`src/rtl/seg_pkg.sv`:
```
`default_nettype none
// ============================================================================
// Module  : seg_pkg
// Brief   : Shared definitions for the six-digit seven-segment scan
//           controller: FSM encoding, hex-to-segment table, digit count and
//           the all-dark output constants.
// Revision: 1.0 - initial release
// ============================================================================
package seg_pkg;

  localparam int NUM_DIGITS = 6;

  // Commons are active-low, so all ones means no digit is selected.
  localparam logic [5:0] c_com_off = 6'h3F;
  localparam logic [7:0] c_seg_off = 8'h00;

  typedef enum logic [1:0] {
    ST_OFF  = 2'd0,
    ST_SHOW = 2'd1,
    ST_GAP  = 2'd2
  } state_t;

  // Segment patterns for hex 0..F, bit0 = a .. bit6 = g.
  localparam logic [6:0] c_hex_table [16] = '{
    7'h3F, 7'h06, 7'h5B, 7'h4F, 7'h66, 7'h6D, 7'h7D, 7'h07,
    7'h7F, 7'h6F, 7'h77, 7'h7C, 7'h39, 7'h5E, 7'h79, 7'h71
  };

endpackage
`default_nettype wire

```
`src/rtl/seg_scan_ctrl_if.sv`:
```
`default_nettype none
// ============================================================================
// Module  : seg_if
// Brief   : Register-write and display-drive signals of the scan controller.
//           The master side is the bus/board, the slave side the controller.
// Revision: 1.0 - initial release
// ============================================================================
interface seg_if;
  logic       wr_en;
  logic [2:0] wr_addr;
  logic [7:0] wr_data;
  logic       enable;
  logic [7:0] seg_data;
  logic [5:0] seg_com;

  modport master (
    output wr_en, wr_addr, wr_data, enable,
    input  seg_data, seg_com
  );

  modport slave (
    input  wr_en, wr_addr, wr_data, enable,
    output seg_data, seg_com
  );
endinterface
`default_nettype wire

```
`src/rtl/seg_scan_ctrl_hex_decode.sv`:
```
`default_nettype none
// ============================================================================
// Module  : seg_hex_decode
// Brief   : Combinational 4-bit hex to 7-segment (active-high) lookup.
// Revision: 1.0 - initial release
// ============================================================================
module seg_hex_decode (
  input  logic [3:0] i_hex,
  output logic [6:0] o_seg
);
  import seg_pkg::*;

  assign o_seg = c_hex_table[i_hex];
endmodule
`default_nettype wire

```
`src/rtl/seg_scan_ctrl.sv`:
```
`default_nettype none
// ============================================================================
// Module  : seg_scan_ctrl
// Brief   : Six-digit multiplexed seven-segment scan controller. Digits are
//           written through a small register file and shown one at a time
//           for SCAN_DIV cycles each.
//           Optional macro SEG_GHOST_BLANK_EN inserts BLANK_CYC dark cycles
//           between digits to suppress ghosting.
// Revision: 1.0 - initial release
// ============================================================================
module seg_scan_ctrl #(
  parameter int SCAN_DIV  = 5000,
  parameter int BLANK_CYC = 50
) (
  input  logic  clk,
  input  logic  rst,
  seg_if.slave  bus
);
  import seg_pkg::*;

  if (SCAN_DIV < 2 || SCAN_DIV > 65535 || BLANK_CYC < 1 || BLANK_CYC > 255) begin : g_bad_cfg
    $error("seg_scan_ctrl: SCAN_DIV or BLANK_CYC out of range");
  end

  state_t      r_state;
  logic [2:0]  r_idx;
  logic [15:0] r_presc;
`ifdef SEG_GHOST_BLANK_EN
  logic [7:0]  r_gap;
`endif
  logic [5:0]  r_digit [NUM_DIGITS];
  logic [5:0]  r_seg_com;
  logic [7:0]  r_seg_data;

  logic        w_wr_hit;
  logic [2:0]  w_idx_inc;
  logic [2:0]  w_load_idx;
  logic [5:0]  w_load_digit;
  logic [6:0]  w_load_seg;
  logic [5:0]  w_load_com;
  logic [7:0]  w_load_data;
  logic [1:0]  w_unused_wr_data;

  assign w_unused_wr_data = bus.wr_data[7:6];
  assign w_wr_hit         = bus.wr_en && (bus.wr_addr < 3'(NUM_DIGITS));

  // The digit about to be loaded: digit 0 when leaving OFF, otherwise the
  // next digit in rotation. Read before any same-edge write lands.
  assign w_idx_inc    = (r_idx == 3'(NUM_DIGITS - 1)) ? 3'd0 : r_idx + 3'd1;
  assign w_load_idx   = (r_state == ST_OFF) ? 3'd0 : w_idx_inc;
  assign w_load_digit = r_digit[w_load_idx];

  seg_hex_decode u_hex_decode (
    .i_hex (w_load_digit[3:0]),
    .o_seg (w_load_seg)
  );

  // A disabled digit keeps the whole slot dark.
  assign w_load_com  = w_load_digit[5] ? ~(6'd1 << w_load_idx) : c_com_off;
  assign w_load_data = w_load_digit[5] ? {w_load_digit[4], w_load_seg} : c_seg_off;

  // Digit register file, writable in every scan state.
  always_ff @(posedge clk or posedge rst) begin
    if (rst) begin
      for (int i = 0; i < NUM_DIGITS; i++) begin
        r_digit[i] <= '0;
      end
    end else if (w_wr_hit) begin
      r_digit[bus.wr_addr] <= bus.wr_data[5:0];
    end
  end

  // Scan FSM; outputs are loaded together with the state they belong to.
  always_ff @(posedge clk or posedge rst) begin
    if (rst) begin
      r_state    <= ST_OFF;
      r_idx      <= '0;
      r_presc    <= '0;
`ifdef SEG_GHOST_BLANK_EN
      r_gap      <= '0;
`endif
      r_seg_com  <= c_com_off;
      r_seg_data <= c_seg_off;
    end else if (!bus.enable) begin
      r_state    <= ST_OFF;
      r_idx      <= '0;
      r_presc    <= '0;
`ifdef SEG_GHOST_BLANK_EN
      r_gap      <= '0;
`endif
      r_seg_com  <= c_com_off;
      r_seg_data <= c_seg_off;
    end else begin
      case (r_state)
        ST_OFF: begin
          r_state    <= ST_SHOW;
          r_idx      <= w_load_idx;
          r_presc    <= '0;
          r_seg_com  <= w_load_com;
          r_seg_data <= w_load_data;
        end
        ST_SHOW: begin
          if (r_presc == 16'(SCAN_DIV - 1)) begin
            r_presc    <= '0;
`ifdef SEG_GHOST_BLANK_EN
            r_state    <= ST_GAP;
            r_gap      <= '0;
            r_seg_com  <= c_com_off;
            r_seg_data <= c_seg_off;
`else
            r_idx      <= w_load_idx;
            r_seg_com  <= w_load_com;
            r_seg_data <= w_load_data;
`endif
          end else begin
            r_presc <= r_presc + 16'd1;
          end
        end
`ifdef SEG_GHOST_BLANK_EN
        ST_GAP: begin
          if (r_gap == 8'(BLANK_CYC - 1)) begin
            r_state    <= ST_SHOW;
            r_gap      <= '0;
            r_idx      <= w_load_idx;
            r_presc    <= '0;
            r_seg_com  <= w_load_com;
            r_seg_data <= w_load_data;
          end else begin
            r_gap <= r_gap + 8'd1;
          end
        end
`endif
        default: begin
          r_state    <= ST_OFF;
          r_idx      <= '0;
          r_presc    <= '0;
          r_seg_com  <= c_com_off;
          r_seg_data <= c_seg_off;
        end
      endcase
    end
  end

  assign bus.seg_com  = r_seg_com;
  assign bus.seg_data = r_seg_data;

endmodule
`default_nettype wire

```
`src/flat_wrapper.sv`:
```
// flat-port wrapper written by rule: the top's interface ports become plain ports
module seg_scan_ctrl_flat import seg_pkg::*;
#(
  parameter int SCAN_DIV  = 5000,
  parameter int BLANK_CYC = 50
)
  (clk, rst, bus_wr_en, bus_wr_addr, bus_wr_data, bus_enable, bus_seg_data, bus_seg_com);
  seg_if bus_i ();
  input  logic clk;
  input  logic rst;
  input wire logic [$bits(bus_i.wr_en)-1:0] bus_wr_en;
  input wire logic [$bits(bus_i.wr_addr)-1:0] bus_wr_addr;
  input wire logic [$bits(bus_i.wr_data)-1:0] bus_wr_data;
  input wire logic [$bits(bus_i.enable)-1:0] bus_enable;
  output wire logic [$bits(bus_i.seg_data)-1:0] bus_seg_data;
  output wire logic [$bits(bus_i.seg_com)-1:0] bus_seg_com;
  assign bus_i.wr_en = bus_wr_en;
  assign bus_i.wr_addr = bus_wr_addr;
  assign bus_i.wr_data = bus_wr_data;
  assign bus_i.enable = bus_enable;
  assign bus_seg_data = bus_i.seg_data;
  assign bus_seg_com = bus_i.seg_com;
  seg_scan_ctrl #(.SCAN_DIV(SCAN_DIV), .BLANK_CYC(BLANK_CYC)) u_core (.clk(clk), .rst(rst), .bus(bus_i));
endmodule
```
`config.mk`:
```
export PLATFORM = ihp-sg13g2
export DESIGN_NAME = seg_scan_ctrl_flat
export DESIGN_NICKNAME = d
export VERILOG_FILES = /design/src/rtl/seg_pkg.sv /design/src/rtl/seg_scan_ctrl_if.sv /design/src/rtl/seg_scan_ctrl_hex_decode.sv /design/src/rtl/seg_scan_ctrl.sv /design/src/flat_wrapper.sv
export SDC_FILE = /design/constraint.sdc
export NUM_CORES = 1
export LEC_CHECK = 0
export BUFFER_PORTS_ARGS = -buffer_cell sg13g2_buf_2
export CORE_ASPECT_RATIO = 1.75
export CORE_MARGIN = 25
export CORE_UTILIZATION = 38
export DETAILED_ROUTE_END_ITERATION = 12
export GPL_TIMING_DRIVEN = 0
export HOLD_SLACK_MARGIN = 0.08
export PLACE_DENSITY_LB_ADDON = 0.25
export SETUP_SLACK_MARGIN = 0.3
export SYNTH_ARGS = -nofsm -noshare
export SYNTH_HDL_FRONTEND = slang
export SYNTH_SLANG_ARGS = --single-unit
```
`constraint.sdc`:
```
create_clock -name clk -period 2.15 [get_ports clk]
set_input_delay 0.3225 -clock clk [delete_from_list [all_inputs] [get_ports clk]]
set_output_delay 0.3225 -clock clk [all_outputs]
set_load 0.005 [all_outputs]
```
# [Word level (Yosys, flattened, before mapping)]
# Memory sizes are Yosys's and may differ from the RTL's.
# Cells that the tools add are included.
[classes] n_addsub=2 multipliers=0 div=0 magnitude_cmp=5 eq_ne=5 shift=1 n_mux=26 bitwise_logic=4 reduce_logical=3
[ops] op="16-bit 2-to-1 mux" n=3
[ops] op="36-bit bitwise mux" n=1
[ops] op="6-bit 2-to-1 mux" n=6
[ops] op="8-bit 2-to-1 mux" n=3
[ops] op="6-bit binary-select mux with 3-bit select" n=1
[ops] op="6-bit demux with 3-bit select" n=1
[ops] op="16-bit by 1-bit adder with 16-bit output, second input constant" n=1
[ops] op="16-bit by 13-bit == test with 1-bit output, second input constant" n=1
[ops] op="8-bit one-hot mux with 2 select lines" n=1
[ops] op="7-bit 2-to-1 mux" n=2
[ops] op="3-bit 2-to-1 mux" n=4
[ops] op="6-bit one-hot mux with 2 select lines" n=1
[ops] op="4-bit greater-or-equal comparator, second input constant" n=2
[ops] op="3-bit inverter with 4-bit output" n=2
[ops] op="6-bit inverter" n=1
[ops] op="3-bit one-hot mux with 2 select lines" n=1
[ops] op="1-bit by 3-bit left shift with 6-bit output, first input constant" n=1
[ops] op="5-bit greater-or-equal comparator, second input constant" n=1
[ops] op="4-bit inverter with 5-bit output" n=1
[ops] op="4-bit by 1-bit < comparator with 1-bit output, second input constant" n=1
[ops] op="2-bit one-hot mux with 2 select lines" n=1
[ops] op="3-bit by 1-bit adder with 3-bit output, second input constant" n=1
[ops] op="3-bit == test, second input constant" n=1
[ops] op="3-bit < comparator, second input constant" n=1
[ops] op="6 further kinds" n=7
[totals] ff_bits=71 latchBits=0 ramBits=0 rom_bits=112 out_inout_bits=14 word_cells=58 memories=1
[mem_list] memory="(no name shown)" words=16 width=7 rd=1 rd_clocked_by_memory_dff=0 write_ports=0 line_no="seg_scan_ctrl_hex_decode.sv:13" source="assign o_seg = c_hex_table[i_hex];"

# [Logic depth before layout (Yosys ltp)]
# Gate-level depths: netlist of run 1.
[depth] ltp_word=15 ltp_mapped=10

# [Cells and area by module]
# Synthesis of run 1 repeated with hierarchy kept, for this count alone.
[unflattened] cells_unflattened=336 area_unflattened_um2=6377.4
[modules_own_cells] mod="seg_scan_ctrl" instances=1 cells_per_inst=299 area_each_um2=6001.8
[modules_own_cells] mod="seg_hex_decode" instances=1 cells_per_inst=37 area_each_um2=375.6

# [Least setup slack after synthesis of run 1]
# OpenSTA, ideal clock, no wires.
[synth_timing] path_type="register to register" start="reg u_core.r_idx[1]" end="reg u_core.r_seg_data[0], in the netlist u_core.bus.seg_data[0]" setup_time_ns=0.133 t_arrival_ns=1.174 required_ns=2.017 setup_slack_ns=0.843 stages_incl_launch_ff=10 n_path_buf=3 synth_period_minus_slack_ns=1.307 cell_sequence="dfrbpq_1 buf_16 buf_16 nand2b_1 a221oi_1 nand3_1 buf_4 a221oi_1 a21o_1 a221oi_1"
[synth_via] elab_chain_cells=15
[synth_rtl] element="start, declared" line_no="seg_scan_ctrl.sv:26" source="logic [2:0] r_idx;"
[synth_rtl] element="start signal, assigned" line_no="seg_scan_ctrl.sv:97" source="r_idx <= w_load_idx;"
[synth_rtl] element="start signal, assigned" line_no="seg_scan_ctrl.sv:111" source="r_idx <= w_load_idx;"
[synth_rtl] element="3-bit by 1-bit adder with 3-bit output or 3-bit == test (tied branches)" line_no="seg_scan_ctrl.sv:49" source="assign w_idx_inc = (r_idx == 3'(NUM_DIGITS - 1)) ? 3'd0 : r_idx + 3'd1;"
[synth_rtl] element="3-bit 2-to-1 mux *" line_no="seg_scan_ctrl.sv:49"
[synth_rtl] element="3-bit 2-to-1 mux *" line_no="seg_scan_ctrl.sv:50" source="assign w_load_idx = (r_state == ST_OFF) ? 3'd0 : w_idx_inc;"
[synth_rtl] element="3-bit inverter with 4-bit output (implied by the code) *" line_no="seg_scan_ctrl.sv:51" source="assign w_load_digit = r_digit[w_load_idx];"
[synth_rtl] element="6-bit binary-select mux with 3-bit select *" line_no="seg_scan_ctrl.sv:51"
[synth_rtl] element="6-bit 2-to-1 mux (implied by the code) * (2 in series)" line_no="seg_scan_ctrl.sv:51"
[synth_rtl] element="4-bit inverter with 5-bit output (implied by the code)" line_no="seg_scan_ctrl_hex_decode.sv:13"
[synth_rtl] element="memory read 16 x 7 bit"
[synth_rtl] element="7-bit 2-to-1 mux (implied by the code) (2 in series)" line_no="seg_scan_ctrl_hex_decode.sv:13"
[synth_rtl] element="8-bit 2-to-1 mux *" line_no="seg_scan_ctrl.sv:60" source="assign w_load_data = w_load_digit[5] ? {w_load_digit[4], w_load_seg} : c_seg_off;"
[synth_rtl] element="8-bit 2-to-1 mux" line_no="seg_scan_ctrl.sv:103" source="if (r_presc == 16'(SCAN_DIV - 1)) begin"
[synth_rtl] element="8-bit one-hot mux with 2 select lines *" line_no="seg_scan_ctrl.sv:94" source="case (r_state)"
[synth_rtl] element="8-bit 2-to-1 mux *" line_no="seg_scan_ctrl.sv:84" source="end else if (!bus.enable) begin"
[synth_rtl] element="end signal, assigned" line_no="seg_scan_ctrl.sv:83" source="r_seg_data <= c_seg_off;"
[synth_rtl] element="end signal, assigned" line_no="seg_scan_ctrl.sv:92" source="r_seg_data <= c_seg_off;"
[synth_rtl] element="end signal, assigned" line_no="seg_scan_ctrl.sv:100" source="r_seg_data <= w_load_data;"
[synth_rtl] element="end, declared" line_no="seg_scan_ctrl.sv:33" source="logic [7:0] r_seg_data;"
# Every way passes the cells marked *; elsewhere a longest branch is shown, timed or not. The select of a mux whose other input is x is not followed.
# A chain may end at the register's enable or synchronous reset.

# [Worst setup path after layout of run 1]
# Same ends and word-level chain as after synthesis.

==> results of run 1 <==
registers in the layout, indices dropped and copies added (netlist names):
signal               cells
u_core.r_digit          36
u_core.r_presc          16
u_core.bus.seg_data      8
u_core.bus.seg_com       6
u_core.r_idx             3
u_core.r_state           1
cells in the final DEF, fill, tap and decap left out, types with 7 or more instances in the layout:
cell       n
xor2_1     9
nand2_1   36
xnor2_1    7
a22oi_1    8
nor3_1     7
o21ai_1   16
nor2b_1    9
and2_1    13
buf_1     28
nand3_1    8
mux2_1    41
nand2b_1  19
nor2_1    21
or2_1     11
a221oi_1  13
dfrbpq_1  70
buf_2     43
buf_16    18
a21o_1    18
inv_1     26
a21oi_1   18
power by group:
part | switching, mW | internal [mW]
clock | 0.464 | 1.13
combinational | 0.177 | 0.191
sequential | 0.0584 | 1.97
total | 0.699 | 3.29
repair_timing:
action,in CTS,in global routing
gates resized for setup,3,7
setup buffers,0,0
endpoints found under the setup margin,7,14
layout make-up:
class / count / area share
Sequential cell: 70 / 0.419
Multi-Input combinational cell: 279 / 0.381
Clock buffer: 17 / 0.0917
Timing Repair Buffer: 50 / 0.0526
Buffer: 26 / 0.0375
Inverter: 16 / 0.0107
Clock inverter: 10 / 0.00666
worst paths after layout:
kind / from / end / depth (start not counted) / slack (ns)
worst max-delay path: u_core.r_idx[1] / u_core.bus.seg_data[0] / 10 / 0.44
worst min-delay path: bus_enable / u_core.r_state[0] / 2 / 0.21
worst max register to register: u_core.r_idx[1] / u_core.bus.seg_data[0] / 10 / 0.44
worst min register to register: u_core.bus.seg_data[7] / u_core.bus.seg_data[7] / 2 / 0.28
max in group asynchronous: rst / u_core.bus.seg_com[2] / 5 / 1.15
min in group asynchronous: rst / u_core.bus.seg_data[7] / 3 / 0.45
kinds of logic (layout without fill, tap and decap cells):
kind of cell | Yosys count | count (layout)
buffers and inverters | 42 | 119
flip-flops | 70 | 70
XOR/XNOR | 16 | 16
AO/OA/AOI/OAI | 75 | 75
multiplexers | 41 | 41
AND/OR/NAND/NOR | 147 | 147
routing by layer:
metal / track usage / vias to the layer above / routed length (um)
Metal5: 0 / - / 0
Metal4: 0.00513 / 0 / 833
Metal3: 0.0766 / 81 / 5400
Metal2: 0.145 / 1385 / 6980
Metal1: - / 1558 / -
==> impl_metrics.env, run 1 <==
export IMPL_status="finished with violations"
export IMPL_violations="max-fanout violations"
export IMPL_stdcell_count=468
export IMPL_grt_pass1_vias=3134
export IMPL_worst_setup_path_end_kind="register"
export IMPL_drv_fanout=1
export IMPL_synth_area_top_cells="dfrbpq_1, mux2_1, nand2_1, a21o_1, a221oi_1"
export IMPL_slowest_stage="a221oi_1"
export IMPL_die_area_um2=34800
export IMPL_grt_total_usage=0.0544
export IMPL_netlist_area_leader_share=0.494
export IMPL_grt_setup_unrepaired="no"
export IMPL_synth_comb_area_leader="simple AND/OR/NAND/NOR gates"
export IMPL_port_buffers=26
export IMPL_fin_tns_setup_ns=0
export IMPL_power_leakage_nw=641
export IMPL_die_h_um=229
export IMPL_h_tree_depth=4
export IMPL_dpl_hpwl_um=10300
export IMPL_nets=475
export IMPL_drc=0
export IMPL_total_power_mw=3.99
export IMPL_netlist_instances=391
export IMPL_start_util=0.394
export IMPL_period_minus_slack_ns=1.71
export IMPL_antenna_found_initial=0
export IMPL_synth_largest_area_cell="dfrbpq_1"
export IMPL_synth_nets=406
export IMPL_viasPerCell=6.46
export IMPL_vias=3024
export IMPL_crit_family="compound AO/OA/AOI/OAI gates"
export IMPL_clk_latency_ns=0.30
export IMPL_dp_cells=441
export IMPL_ys_ff_latch=70
export IMPL_synth_area_per_cell_um2=17.7
export IMPL_drt_iter0_markers=127
export IMPL_path_cells="buf_16 -> buf_16 -> buf_2 -> nand2b_1 -> a221oi_1 -> nand3_1 -> buf_4 -> a221oi_1 -> a21o_1 -> a221oi_1"
export IMPL_holdWs_ns=0.205
export IMPL_register_area_um2=3430
export IMPL_synth_simple_area_share=0.187
export IMPL_ant_nets=0
export IMPL_gp_congestion=0.470
export IMPL_cp_required_ns=2.31
export IMPL_diodes=0
export IMPL_ys_warn_count=1
export IMPL_synth_common_cells="dfrbpq_1, mux2_1, nand2_1, nor2_1, nand2b_1"
export IMPL_slew_viol_final=0
export IMPL_core_um2=17600
export IMPL_utilization=0.464
export IMPL_cp_buffers_inverters=4
export IMPL_yosysMostFrequentCell="dfrbpq_1"
export IMPL_grt_overflow_total=0
export IMPL_wirelength_um=13200
export IMPL_skew_ns=0.00658
export IMPL_ctsHoldBuffers=0
export IMPL_final_area_um2=8180
export IMPL_synth_compound_area_share=0.121
export IMPL_grt_pass1_wl_um=20800
export IMPL_grt_max_degree=17
export IMPL_cpPeakStageDelay_ns=0.27
export IMPL_dp_slack_ns=0.241
export IMPL_ir_drop_v=0.00731
export IMPL_multiInputGateArea_um2=3120
export IMPL_powerDensity_nw_per_um2=488
export IMPL_seq_area_frac_synth=0.494
export IMPL_drv_cap=0
export IMPL_synth_mux_area_frac=0.107
export IMPL_die_w_um=152
export IMPL_nWellTaps=0
export IMPL_hold_viol=0
export IMPL_cts_root_buffer="buf_8"
export IMPL_crit_top_cell="a221oi_1"
export IMPL_worst_pin_slew_ns=0.645
export IMPL_finalSetupViolations=0
export IMPL_layout_setup_ws_ns=0.439
export IMPL_cts_buffers=17
export IMPL_criticalPathCategory="reg2reg"
export IMPL_critPathMaxFanout=8
export IMPL_synthDistinctLibCells=31
export IMPL_rows=46
export IMPL_num_io_pins=29
export IMPL_cts_tree="done"
export IMPL_synth_xor_area_frac=0.0335
export IMPL_cp_arrival_ns=1.87
export IMPL_cts_sinks=70
export IMPL_clk_pin_slew_ns=0.03
export IMPL_detail_route_first_pass_iterations=6
export IMPL_wire_per_inst_um=28.2
export IMPL_drive_gt1_frac=0.147
export IMPL_placed_area_um2=7350
export IMPL_nFillCells=1043
export IMPL_syn_cell_area_um2=6940
export IMPL_cp_start_kind="register"
export IMPL_period_share=0.796
export IMPL_fmax_ghz=0.585
export IMPL_cts_buffer_depth=2
export IMPL_synth_main_ff_cell="dfrbpq_1"
export IMPL_hold_path_class="in2reg"
export IMPL_maxSlewHeadroom=0.743
export IMPL_syn2layout_area_growth_pct=17.8
Note: power is estimated with default switching activity, not from simulation.
==> inputs of run 2 (changes only) <==
- ABC_AREA: default -> 1
- clock period: 2.15 -> 1.65 ns (I/O delays scaled with it)
==> run 2 against run 1 <==
Compared with the run above: the run still ends with max-fanout violations unresolved; non-clock buffer count rose by 50; sequential share of layout area about the same; via count grew 4.0%; cell area rose by 0.33%; synthesized cell count grew 3.8%; worst setup slack got worse by 0.30 ns; combinational power increased by 48%; clock-buffer cell count unchanged; critical path type unchanged.
==> impl_metrics.env, run 2 <==
export IMPL_syn_cell_area_um2=6170
export IMPL_die_w_um=146
export IMPL_h_tree_depth=4
export IMPL_synth_area_per_cell_um2=15.2
export IMPL_synth_main_ff_cell="dfrbpq_1"
export IMPL_grt_setup_unrepaired="yes"
export IMPL_drv_cap=0
export IMPL_criticalPathCategory="reg2reg"
export IMPL_worst_pin_slew_ns=0.251
export IMPL_grt_max_degree=17
export IMPL_cts_root_buffer="buf_8"
export IMPL_syn2layout_area_growth_pct=33.0
export IMPL_gp_congestion=0.494
export IMPL_ys_warn_count=1
export IMPL_wirelength_um=13100
export IMPL_core_um2=15900
export IMPL_detail_route_first_pass_iterations=4
export IMPL_cts_sinks=70
export IMPL_drc=0
export IMPL_synth_common_cells="nand2_1, dfrbpq_1, inv_1, o21ai_1, nor2_1"
export IMPL_drt_iter0_markers=170
export IMPL_grt_pass1_vias=3081
export IMPL_start_util=0.388
export IMPL_maxSlewHeadroom=0.900
export IMPL_hold_viol=0
export IMPL_total_power_mw=5.23
export IMPL_period_share=0.915
export IMPL_cts_tree="done"
export IMPL_grt_pass1_wl_um=20300
export IMPL_powerDensity_nw_per_um2=638
export IMPL_cp_start_kind="register"
export IMPL_synth_largest_area_cell="dfrbpq_1"
export IMPL_clk_latency_ns=0.30
export IMPL_synthDistinctLibCells=27
export IMPL_multiInputGateArea_um2=2520
export IMPL_final_common_cell="buf_1"
export IMPL_power_leakage_nw=534
export IMPL_seq_area_frac_synth=0.556
export IMPL_cts_buffer_depth=2
export IMPL_top_register="u_core.r_digit"
export IMPL_worst_setup_path_end_kind="register"
export IMPL_cts_buffers=17
export IMPL_violations="max-fanout violations"
export IMPL_fin_tns_setup_ns=0
export IMPL_cp_arrival_ns=1.68
export IMPL_synth_area_top_cells="dfrbpq_1, nand2_1, o21ai_1, nor2_1, inv_1"
export IMPL_die_area_um2=32000
export IMPL_hold_path_class="in2reg"
export IMPL_netlist_area_leader_share=0.556
export IMPL_critPathMaxFanout=3
export IMPL_ir_drop_v=0.00607
export IMPL_dpl_hpwl_um=9270
export IMPL_diodes=0
export IMPL_largest_reg_flops=36
export IMPL_ctsHoldBuffers=0
export IMPL_cp_required_ns=1.82
export IMPL_rows=44
export IMPL_ys_ff_latch=70
export IMPL_port_buffers=26
export IMPL_vias=3144
export IMPL_nWellTaps=0
export IMPL_nFillCells=914
export IMPL_die_h_um=219
export IMPL_yosysMostFrequentCell="nand2_1"
export IMPL_register_area_um2=3440
export IMPL_nets=556
export IMPL_grt_overflow_total=0
export IMPL_wire_per_inst_um=23.9
export IMPL_netlist_instances=406
export IMPL_grt_total_usage=0.0580
export IMPL_synth_nets=421
export IMPL_clk_pin_slew_ns=0.03
export IMPL_status="finished with violations"
export IMPL_skew_ns=0.0136
export IMPL_num_io_pins=29
export IMPL_slew_viol_final=0
export IMPL_antenna_found_initial=0
export IMPL_fmax_ghz=0.662
export IMPL_final_cell_mix="buf_1, nand2_1, dfrbpq_1, inv_1, o21ai_1"
export IMPL_period_minus_slack_ns=1.51
export IMPL_viasPerCell=5.73
export IMPL_ant_nets=0
export IMPL_finalSetupViolations=0
export IMPL_drive_gt1_frac=0.240
export IMPL_drv_fanout=1
## run 2: changes by cell type after synthesis, moves of 12 or more
cell and change:
a21o_1 -18, nand2_1 +55, a221oi_1 -12, o21ai_1 +29, nand3_1 +14, and2_1 -12, nand2b_1 -16, nor2_1 +21
inv_1 +29, mux2_1 -41
## run 2: stage by stage
stage / std cells / util / hold WS [ns] / setup WS (ns) / cell area [um^2]
floorplan: 406 / - / 0.258 / 0.389 / 6170
global placement: 432 / 0.403 / 0.275 / -0.00295 / 6400
detailed placement: 456 / 0.414 / 0.278 / -0.275 / 6580
CTS: 520 / 0.494 / 0.127 / 0.207 / 7840
global route: 549 / 0.516 / 0.125 / 0.0219 / 8200
finish: 549 / 0.516 / 0.132 / 0.140 / 8200
## run 2: area by class of cell
| class | count | area share |
|---|---|---|
| Buffer | 10 | 0.0128 |
| Timing Repair Buffer | 116 | 0.125 |
| Multi-Input combinational cell | 278 | 0.307 |
| Clock inverter | 10 | 0.00664 |
| Sequential cell | 70 | 0.420 |
| Clock buffer | 17 | 0.0914 |
| Inverter | 48 | 0.0367 |
## run 2: cells by family (layout without fill, tap and decap cells)
kind of cell	Yosys count	after routing	share of synthesized area
flip-flops	70	70	0.556
AND/OR/NAND/NOR	206	206	0.276
AO/OA/AOI/OAI	71	71	0.106
XOR/XNOR	1	1	0.00235
buffers and inverters	58	201	0.0594
## run 2: where the power goes
group / switching (mW) / internal [mW] / total [mW]
combinational: 0.319 / 0.227 / 0.546
clock: 0.597 / 1.47 / 2.06
sequential: 0.0686 / 2.55 / 2.62
total: 0.985 / 4.24 / 5.23
## run 2: worst paths after layout
path | startpoint | end | slack, ns | depth (start not counted)
max | u_core.r_presc[1] | u_core.r_presc[3] | 0.14 | 18
min in group asynchronous | rst | u_core.r_presc[9] | 0.32 | 3
min | bus_enable | u_core.r_state[0] | 0.13 | 2
max reg2reg | u_core.r_presc[1] | u_core.r_presc[3] | 0.14 | 18
min reg2reg | u_core.r_digit[11] | u_core.r_digit[11] | 0.29 | 2
max in group asynchronous | rst | u_core.r_digit[34] | 0.68 | 5
## run 2: worst max-delay path, stage by stage (launching register included)
cell and delay [ns]:
dfrbpq_2 0.19, nand2_2 0.07, nor3_2 0.09, buf_1 0.09, buf_2 0.07, buf_1 0.08, buf_1 0.07, buf_1 0.07
buf_1 0.07, buf_1 0.06, buf_1 0.06, buf_1 0.06, buf_1 0.06, buf_1 0.06, buf_1 0.06, buf_1 0.06
buf_1 0.06, nor2_1 0.04, nor2_2 0.06
## run 2: layer usage
metal,up-vias,wire [um],share of wire,GRT usage
Metal3,76,4950,0.38,0.0750
Metal1,1659,-,-,-
Metal4,0,682,0.052,0.00157
Metal2,1409,7520,0.57,0.166
Metal5,-,0,0,0
## run 2: timing repair
action,4_1_cts,5_1_grt
gates resized for setup,43,41
endpoints found under the setup margin,22,23
pin swaps,27,32
setup buffers,37,29
==> inputs of run 3 (changes only) <==
- CORE_ASPECT_RATIO: 1.75 -> 0.6
- clock period: 1.65 -> 1.51 ns (I/O delays scaled with it)
==> run 3 against run 2 <==
Compared with the run above: the flow finishes with violations (max-fanout violations, negative setup slack); largest power group unchanged; via count rose by 3.1%; final cell count rose by 2.0%; total power rose by 10%; sequential power rose by 9.5%; combinational power rose by 18%; highest routed layer unchanged; cell area rose by 3.0%.
==> impl_metrics.env, run 3 (synthesis results as in run 2) <==
export IMPL_status="finished with violations"
export IMPL_violations="max-fanout violations, negative setup slack"
export IMPL_rows=25
export IMPL_grt_overflow_total=0
export IMPL_drive_gt1_frac=0.302
export IMPL_nWellTaps=0
export IMPL_holdWs_ns=0.111
export IMPL_hold_depth=2
export IMPL_reg2reg_to="u_core.r_idx[1]"
export IMPL_cpPeakStageDelay_ns=0.22
export IMPL_grt_pass1_wl_um=20900
export IMPL_cts_tree="done"
export IMPL_port_buffers=26
export IMPL_ctsHoldBuffers=0
export IMPL_grt_total_usage=0.0591
export IMPL_critPathMaxFanout=5
export IMPL_crit_top_cell="buf_1"
export IMPL_powerDensity_nw_per_um2=684
export IMPL_grt_setup_unrepaired="yes"
export IMPL_cts_root_buffer="buf_8"
export IMPL_ff2ff_path_depth=16
export IMPL_period_minus_slack_ns=1.57
export IMPL_power_leakage_nw=501
export IMPL_viasPerCell=5.79
export IMPL_slowest_stage="dfrbpq_2"
export IMPL_wirelength_um=14000
export IMPL_wire_per_inst_um=25.0
export IMPL_grt_pass1_vias=3299
export IMPL_drv_fanout=1
export IMPL_drt_iter0_markers=241
export IMPL_worst_pin_slew_ns=0.269
export IMPL_gp_congestion=0.473
export IMPL_fin_tns_setup_ns=-0.0641
export IMPL_final_cell_mix="buf_1, nand2_1, dfrbpq_1, o21ai_1, inv_1"
export IMPL_register_area_um2=3440
export IMPL_r2r_slack_ns=-0.06
export IMPL_die_area_um2=31900
export IMPL_die_w_um=214
export IMPL_core_um2=15500
export IMPL_multiInputGateArea_um2=2650
export IMPL_grt_max_degree=17
export IMPL_num_io_pins=29
export IMPL_diodes=0
export IMPL_cp_arrival_ns=1.74
export IMPL_min_to="u_core.r_state[0]"
export IMPL_antenna_found_initial=0
export IMPL_nFillCells=842
export IMPL_syn2layout_area_growth_pct=37.0
export IMPL_skew_ns=0.00972
export IMPL_top_register="u_core.r_digit"
export IMPL_cp_start_kind="register"
export IMPL_layout_setup_ws_ns=-0.0641
export IMPL_drv_cap=0
export IMPL_vias=3243
export IMPL_finalSetupViolations=1
export IMPL_fmax_ghz=0.635
export IMPL_cp_required_ns=1.68
export IMPL_dpl_hpwl_um=9340
export IMPL_criticalPathCategory="reg2reg"
export IMPL_die_h_um=149
export IMPL_drc=0
export IMPL_hold_path_class="in2reg"
export IMPL_ir_drop_v=0.0131
export IMPL_cts_buffers=17
export IMPL_clk_latency_ns=0.30
export IMPL_path_cells="a21oi_2 -> buf_1 -> buf_1 -> buf_2 -> buf_2 -> buf_2 -> buf_2 -> buf_2 -> buf_1 -> buf_1 -> buf_1 -> buf_1 -> buf_1 -> buf_1 -> nand4_1 -> o21ai_1"
export IMPL_h_tree_depth=4
export IMPL_clk_pin_slew_ns=0.03
export IMPL_nets=567
export IMPL_largest_reg_flops=36
export IMPL_period_share=1.04
export IMPL_maxSlewHeadroom=0.893
export IMPL_slew_viol_final=0
export IMPL_ant_nets=0
export IMPL_hold_viol=0
export IMPL_hold_start="bus_enable"
export IMPL_cts_sinks=70
export IMPL_detail_route_first_pass_iterations=4
export IMPL_start_util=0.399
export IMPL_cp_buffers_inverters=13
export IMPL_reg2reg_from="u_core.r_idx[0]"
export IMPL_cts_buffer_depth=2
export IMPL_worst_setup_path_end_kind="register"
export IMPL_crit_family="buffers and inverters"
export IMPL_final_common_cell="buf_1"
==> run 3: cell type report <==
class	count	area share
Sequential cell	70	0.408
Buffer	10	0.0114
Inverter	48	0.0365
Timing Repair Buffer	127	0.136
Multi-Input combinational cell	278	0.313
Clock buffer	17	0.0887
Clock inverter	10	0.00644
==> run 3: worst reg2reg max path, stage delays in order (launching register included) <==
cell and delay (ns):
dfrbpq_2 0.22, a21oi_2 0.12, buf_1 0.10, buf_1 0.07, buf_2 0.07, buf_2 0.07
buf_2 0.07, buf_2 0.07, buf_2 0.07, buf_1 0.06, buf_1 0.07, buf_1 0.07
buf_1 0.07, buf_1 0.08, buf_1 0.07, nand4_1 0.10, o21ai_1 0.06
==> run 3: through the flow <==
step                setup slack [ns]  power (mW)  cell area, um^2   util  cells
floorplan                      0.266        3.18             6190      -    406
global placement              -0.197        3.32             6420  0.415    432
detailed placement            -0.423        3.35             6600  0.427    456
CTS                           0.0756        5.73             8080  0.522    538
global route                  -0.123        5.97             8450  0.546    560
finish                       -0.0641        5.77             8450  0.546    560
==> run 3: routing by layer <==
metal | routed length (um) | up-vias | track usage
Metal1 | - | 1688 | -
Metal2 | 6890 | 1462 | 0.135
Metal3 | 6600 | 93 | 0.103
Metal4 | 516 | 0 | 0.00168
Metal5 | 0 | - | 0
==> run 3: where the power goes <==
| part | switching [mW] | internal (mW) |
|---|---|---|
| clock | 0.653 | 1.60 |
| combinational | 0.379 | 0.267 |
| sequential | 0.0834 | 2.79 |
| total | 1.12 | 4.66 |
==> run 3: worst max-delay path by stage <==
stage / startpoint / endpoint / slack [ns] / cells past startpoint
CTS: u_core.r_idx[0] / u_core.bus.seg_data[7] / 0.08 / 12
global route: u_core.r_idx[0] / u_core.r_idx[1] / -0.12 / 16
floorplan: u_core.r_presc[0] / u_core.r_presc[15] / 0.27 / 9
detailed placement: bus_enable / u_core.bus.seg_data[7] / -0.42 / 12
finish: u_core.r_idx[0] / u_core.r_idx[1] / -0.06 / 16
global placement: u_core.r_idx[0] / u_core.bus.seg_data[7] / -0.20 / 8
==> run 3: repair_timing <==
item                                    CTS  global route
endpoints found under the hold margin     0             0
setup buffers                            55            22
pin swaps                                32            40
endpoints found under the setup margin   23            25
gates cloned                              0             0
resized for setup                        60            57
